==> src/rtl/sys_defs.sv <==
// sys_defs: shared definitions for the memory-port arbiter.
//   MEM_SIZE        - access size encoding used on LSQ and dcache ports
//   ARB_STATE       - arbiter FSM state encoding
//   MEM_TAG_W       - default width of the dcache load tag
//   MEM_STARVE_MAX  - default lost-arbitration limit in age mode
package sys_defs;

  localparam int MEM_TAG_W      = 3;
  localparam int MEM_STARVE_MAX = 4;

  typedef enum logic [1:0] {
    MEM_BYTE   = 2'd0,
    MEM_HALF   = 2'd1,
    MEM_WORD   = 2'd2,
    MEM_DOUBLE = 2'd3
  } MEM_SIZE;

  typedef enum logic [1:0] {
    ARB_IDLE    = 2'd0,
    ARB_HOLD    = 2'd1,
    ARB_WAIT_LD = 2'd2
  } ARB_STATE;

endpackage

==> src/rtl/mem_arb_age_ctr.sv <==
// mem_arb_age_ctr: saturating count of consecutive lost arbitrations.
//   clock, reset  - rising-edge clock, synchronous active-high reset
//   i_lose        - requester was valid in an arbitration cycle and lost
//   i_win         - requester was granted (clears the count)
//   o_starved     - count has reached MAX
module mem_arb_age_ctr #(
  parameter int MAX = 4
) (
  input  logic clock,
  input  logic reset,
  input  logic i_lose,
  input  logic i_win,
  output logic o_starved
);

  localparam int W = $clog2(MAX + 1);

  logic [W-1:0] r_cnt;

  always_ff @(posedge clock) begin
    if (reset) begin
      r_cnt <= '0;
    end else if (i_win) begin
      r_cnt <= '0;
    end else if (i_lose && (r_cnt != W'(MAX))) begin
      r_cnt <= r_cnt + 1'b1;
    end
  end

  assign o_starved = (r_cnt == W'(MAX));

endmodule

==> src/rtl/mem_port_arbiter.sv <==
// mem_port_arbiter: single dcache port shared by LSQ loads and retired-store
// drains. One request is registered and held toward the dcache until accepted;
// at most one load is outstanding, matched back by a wrapping tag.
//   clock, reset                  - rising-edge clock, sync active-high reset
//   ld_req_* / st_req_*           - load / store request handshakes from LSQ
//   dc_req_*                      - held request to dcache, dc_req_accept ends it
//   dc_rsp_*                      - dcache load response (tag matched)
//   ld_rsp_valid / ld_rsp_data    - registered load result to LSQ
//   flush                         - squashes load traffic, never held stores
// Build option: define MEM_ARB_AGE_EN for anti-starvation arbitration (a load
// that lost STARVE_MAX consecutive arbitrations beats a pending store).
// Without it, stores always take priority.
module mem_port_arbiter
  import sys_defs::*;
#(
  parameter int TAG_W      = MEM_TAG_W,
  parameter int STARVE_MAX = MEM_STARVE_MAX
) (
  input  logic             clock,
  input  logic             reset,
  input  logic             ld_req_valid,
  output logic             ld_req_ready,
  input  logic [31:0]      ld_req_addr,
  input  MEM_SIZE          ld_req_size,
  input  logic             st_req_valid,
  output logic             st_req_ready,
  input  logic [31:0]      st_req_addr,
  input  logic [63:0]      st_req_data,
  input  MEM_SIZE          st_req_size,
  output logic             dc_req_valid,
  output logic             dc_req_is_store,
  output logic [31:0]      dc_req_addr,
  output logic [63:0]      dc_req_data,
  output MEM_SIZE          dc_req_size,
  output logic [TAG_W-1:0] dc_req_tag,
  input  logic             dc_req_accept,
  input  logic             dc_rsp_valid,
  input  logic [TAG_W-1:0] dc_rsp_tag,
  input  logic [63:0]      dc_rsp_data,
  output logic             ld_rsp_valid,
  output logic [63:0]      ld_rsp_data,
  input  logic             flush
);

  ARB_STATE         r_state;
  logic             r_is_store;
  logic [31:0]      r_addr;
  logic [63:0]      r_data;
  MEM_SIZE          r_size;
  logic [TAG_W-1:0] r_tag;
  logic [TAG_W-1:0] r_wait_tag;
  logic             r_rsp_valid;
  logic [63:0]      r_rsp_data;

  logic w_idle;
  logic w_ld_win;
  logic w_st_win;
  logic w_ld_force;

  // Grants are gated by reset so no ready is seen while reset is asserted.
  assign w_idle = (r_state == ARB_IDLE) && !reset;

`ifdef MEM_ARB_AGE_EN
  logic w_ld_starved;
  logic w_st_starved;

  mem_arb_age_ctr #(.MAX(STARVE_MAX)) u_ld_age (
    .clock     (clock),
    .reset     (reset),
    .i_lose    (w_idle && ld_req_valid && !w_ld_win),
    .i_win     (w_ld_win),
    .o_starved (w_ld_starved)
  );

  mem_arb_age_ctr #(.MAX(STARVE_MAX)) u_st_age (
    .clock     (clock),
    .reset     (reset),
    .i_lose    (w_idle && st_req_valid && !w_st_win),
    .i_win     (w_st_win),
    .o_starved (w_st_starved)
  );

  assign w_ld_force = w_ld_starved && !w_st_starved;
`else
  assign w_ld_force = 1'b0;
`endif

  // A flush in IDLE blocks the load grant; a store may still go that cycle.
  assign w_ld_win = w_idle && ld_req_valid && !flush && (!st_req_valid || w_ld_force);
  assign w_st_win = w_idle && st_req_valid && !w_ld_win;

  always_ff @(posedge clock) begin
    if (reset) begin
      r_state     <= ARB_IDLE;
      r_is_store  <= 1'b0;
      r_addr      <= '0;
      r_data      <= '0;
      r_size      <= MEM_BYTE;
      r_tag       <= '0;
      r_wait_tag  <= '0;
      r_rsp_valid <= 1'b0;
      r_rsp_data  <= '0;
    end else begin
      r_rsp_valid <= 1'b0;
      case (r_state)
        ARB_IDLE: begin
          if (w_st_win) begin
            r_is_store <= 1'b1;
            r_addr     <= st_req_addr;
            r_data     <= st_req_data;
            r_size     <= st_req_size;
            r_state    <= ARB_HOLD;
          end else if (w_ld_win) begin
            r_is_store <= 1'b0;
            r_addr     <= ld_req_addr;
            r_data     <= '0;
            r_size     <= ld_req_size;
            r_state    <= ARB_HOLD;
          end
        end
        ARB_HOLD: begin
          if (r_is_store) begin
            if (dc_req_accept) begin
              r_state <= ARB_IDLE;
            end
          end else if (flush) begin
            // The dcache may already have taken it; retire that tag so a
            // late response for it can never match a later load.
            if (dc_req_accept) begin
              r_tag <= r_tag + 1'b1;
            end
            r_state <= ARB_IDLE;
          end else if (dc_req_accept) begin
            r_wait_tag <= r_tag;
            r_tag      <= r_tag + 1'b1;
            r_state    <= ARB_WAIT_LD;
          end
        end
        ARB_WAIT_LD: begin
          // The tag counter already advanced at accept, so after a flush the
          // next load carries a different tag than the abandoned one.
          if (flush) begin
            r_state <= ARB_IDLE;
          end else if (dc_rsp_valid && (dc_rsp_tag == r_wait_tag)) begin
            r_rsp_valid <= 1'b1;
            r_rsp_data  <= dc_rsp_data;
            r_state     <= ARB_IDLE;
          end
        end
        default: r_state <= ARB_IDLE;
      endcase
    end
  end

  assign ld_req_ready    = w_ld_win;
  assign st_req_ready    = w_st_win;
  assign dc_req_valid    = (r_state == ARB_HOLD);
  assign dc_req_is_store = r_is_store;
  assign dc_req_addr     = r_addr;
  assign dc_req_data     = r_data;
  assign dc_req_size     = r_size;
  assign dc_req_tag      = r_tag;
  assign ld_rsp_valid    = r_rsp_valid;
  assign ld_rsp_data     = r_rsp_data;

endmodule

==> config.mk <==
export PLATFORM = asap7
export DESIGN_NAME = mem_port_arbiter
export DESIGN_NICKNAME = d
export VERILOG_FILES = /design/src/rtl/sys_defs.sv /design/src/rtl/mem_arb_age_ctr.sv /design/src/rtl/mem_port_arbiter.sv
export SDC_FILE = /design/constraint.sdc
export NUM_CORES = 1
export LEC_CHECK = 0
export ABC_AREA = 1
export BUFFER_PORTS_ARGS = -buffer_cell BUFx2_ASAP7_75t_R
export CAP_MARGIN = 40
export CELL_PAD_IN_SITES_DETAIL_PLACEMENT = 1
export CELL_PAD_IN_SITES_GLOBAL_PLACEMENT = 1
export CORE_ASPECT_RATIO = 0.75
export CORE_UTILIZATION = 42
export CORNER = BC
export DETAILED_ROUTE_END_ITERATION = 8
export HOLD_SLACK_MARGIN = 15.0
export PLACE_DENSITY = 0.88
export SKIP_CTS_REPAIR_TIMING = 1
export SKIP_LAST_GASP = 1
export SLEW_MARGIN = 5
export SYNTH_ARGS = -nofsm -noshare
export SYNTH_HDL_FRONTEND = slang
export SYNTH_SLANG_ARGS = --single-unit
==> constraint.sdc <==
# times in ps, capacitances in fF
create_clock -name clock -period 330 [get_ports clock]
set_clock_uncertainty 20 [all_clocks]
set_input_delay 33 -clock clock [delete_from_list [all_inputs] [get_ports clock]]
set_output_delay 33 -clock clock [all_outputs]
set_load 3 [all_outputs]
==> run_results.csv <==
group,metric,value,unit
yosys,synth_top_area_cell,"DFFHQNx1",
clocking,clock-sinks,172,
yosys,syn_area_per_cell,0.122,um2
critical_path,crit_fanout,50,
flow_run,max_cap_violations,0,
routing,drcViolationCount,0,
run_status,violations,"negative hold slack",
routing,dr_wl_m3,2370,um
yosys,async_flop_share,0,
final_layout,final_nets,1965,
pwr,p_leak,125,nW
clocking,htree_levels,4,
pwr,power.switching,544,uW
floorplanning,die_w,22.7,um
yosys,ys_types,24,
timing,hold_ws,-25.1,ps
routing,wirelength,4560,um
clocking,clock-root-buffer,"BUFx4",
timing,drv_slew,0,
pwr,p_clk_frac,0.386,
clocking,insertion_delay,63,ps
critical_path,cp.arrival,318,ps
yosys,yosysWarnings,1,
placement,place.gp.congestion,0.565,
final_layout,drive_gt1_frac,0.506,
critical_path,slowest_stage,"DFFHQNx1",
timing,finalCriticalPeriod,279,ps
timing,hold_viol,91,
critical_path,cpPeakStageDelay,47,ps
pwr,cellPowerDensity,10300,nW/um2
timing,tns,0,ps
critical_path,path_cells,"INVx1 > AND3x2 > BUFx6f > NAND3x1 > BUFx2 > AOI21x1 > BUFx2",
yosys,seq_area_frac_synth,0.373,
yosys,synth_ff_type,"DFFHQNx1",
clocking,cts.clk_slew.worst_paths,15,ps
final_layout,final_util,0.603,
timing,fmax,3580,MHz
floorplanning,ios,376,
global_route,overflow,0,
pwr,p_int,1.42,mW
global_route,grt_max_degree,71,
timing,rsz0062_at_grt,"no",
clocking,cts_tree,"built",
yosys,synth_area_leaders,"DFFHQNx1 37%, AOI21x1 8.9%, OAI21x1 8.7%",
yosys,netlist_top_cells_count,"243 x INVx1, 172 x DFFHQNx1, 107 x NOR2x1",
yosys,syn_area,134,um2
critical_path,start_kind,"flop",
routing,vias,12100,
yosys,yosysMostFrequentCell,"INVx1",
timing,setup_viol,0,
yosys,synthesis.nets,1305,
pwr,comb_power_share,0.189,
routing,drt_iter0_drc,127,
final_layout,area_growth,42.3,%
critical_path,critPathMostFrequentCell,"BUFx2",
pwr,peakVddDrop,5.60,mV
clocking,cts_buffers,17,
yosys,synth_top_area_frac,0.373,
routing,wl_m4,402,um
final_layout,num_antenna_cells,0,
floorplanning,dieHeight,17.5,um
global_route,grt_pass1_wl,5350,um
critical_path,worst_ep_required_time,369,ps
clocking,clockBufferDepth,2,
timing,worst_pin_slew,310,ps
yosys,syn_inst,1099,
routing,viasPerCell,6.44,
routing,ant_nets,0,
pwr,swShare,0.277,
critical_path,worstSetupEndpointType,"flop",
global_route,grt_pass1_vias,10300,
worst_hold_path,min_path_type,"primary input to flop",
run_status,status,"finished with violations",
placement,io_buffers,375,
placement,hpwl,2700,um
routing,firstDrtPassIters,4,
timing,relSlewSlack,0.0319,
routing,avgRoutedWirePerCell,2.42,um
pwr,power_frac_seq,0.425,
floorplanning,core.rowCount,57,
global_route,grt.total_usage,0.106,
floorplanning,start_util,0.424,
floorplanning,core_region_area,317,um2
routing,drt-m2-wl,1460,um
floorplanning,dieArea,396,um2
yosys,synth-seq-cells,172,
critical_path,critPathKind,"flop to flop",
timing,finalCritPeriodShare,0.846,
## final cells by class
type	count	area, um2
timing repair buffer	718	53.6
clock inverter	6	0.525
fill	2562	126
tap	114	3.32
inverter	246	10.8
clock buffer	25	5.02
multi-input combinational	604	67.8
sequential	172	50.2
## worst paths after layout
check             cells after the start                           end  slack, ps                       start
setup / recovery                      7  ld_rsp_data[15]$_SDFFE_PP0P_         51     r_state[1]$_SDFFE_PP0P_
hold / removal                        3  dc_req_data[15]$_SDFFE_PP0P_        -25             st_req_data[15]
setup reg to reg                      7  ld_rsp_data[15]$_SDFFE_PP0P_         51     r_state[1]$_SDFFE_PP0P_
hold reg to reg                       2    dc_req_tag[0]$_SDFFE_PP0P_         27  dc_req_tag[0]$_SDFFE_PP0P_
## layer usage
metal	GRT usage	part of all wire	up-vias
M7	0	0	-
M6	0	0	0
M5	0.0494	0.073	0
M4	0.0513	0.088	313
M3	0.203	0.52	697
M2	0.219	0.32	6455
M1	-	-	4683
## power by group through the flow
stage               logic [mW]  registers [mW]  clock network (mW)
global route             0.386           0.835               0.784
finish                   0.372           0.835               0.759
CTS                      0.319           0.835               0.759
global placement         0.313           0.860                   0
floorplan                0.210           0.859                   0
detailed placement       0.318           0.860                   0
## cell families after synthesis
kind of cell | share of synthesized area
flops | 0.373
xor+xnor | 0.00716
simple gates | 0.268
compound gates | 0.228
buf+inv | 0.124
## flip-flops by register name (all words and copies together), names as in the netlist
signal and flops:
dc_req_addr 32, dc_req_data 64, dc_req_is_store 1, dc_req_size 2
dc_req_tag 3, ld_rsp_data 64, ld_rsp_valid 1, r_state 2
r_wait_tag 3
## critical path: cells and delay by family (launching register included)
| family | cells | cell delay [ps] |
|---|---|---|
| buffers and inverters | 4 | 82 |
| and+or+nand+nor | 2 | 65 |
| DFF | 1 | 47 |
| AOI/OAI and AO/OA | 1 | 8 |
## cell usage in the layout (no fill, tap or decap), types with 3 or more instances in the layout
| cell | n |
|---|---|
| AND3x1 | 4 |
| BUFx6f | 7 |
| NOR2x1 | 106 |
| NAND2x1 | 46 |
| BUFx10 | 16 |
| XNOR2x2 | 3 |
| OA21x2 | 67 |
| BUFx4f | 4 |
| XOR2x2 | 3 |
| INVx3 | 5 |
| NOR3x1 | 34 |
| AOI21x1 | 103 |
| BUFx3 | 19 |
| OAI21x1 | 100 |
| AND2x2 | 65 |
| NAND3x1 | 65 |
| DFFHQNx1 | 172 |
| INVx1 | 242 |
| BUFx2 | 691 |
| INVx5 | 3 |
## stage by stage
| step | setup slack [ps] | instances | cell area, um2 | hold WS [ps] | power, mW |
|---|---|---|---|---|---|
| after floorplan | 117 | 1099 | 134 | 19.7 | 1.07 |
| after global placement | 84.5 | 1536 | 162 | 23.2 | 1.17 |
| after detailed placement | 84.2 | 1538 | 163 | 23.7 | 1.18 |
| after CTS | 55.1 | 1569 | 168 | -36.1 | 1.91 |
| after global routing | 45.1 | 1885 | 191 | -28.5 | 2.00 |
| final | 50.8 | 1885 | 191 | -25.1 | 1.97 |
Note: power is estimated with default switching activity, not from simulation.
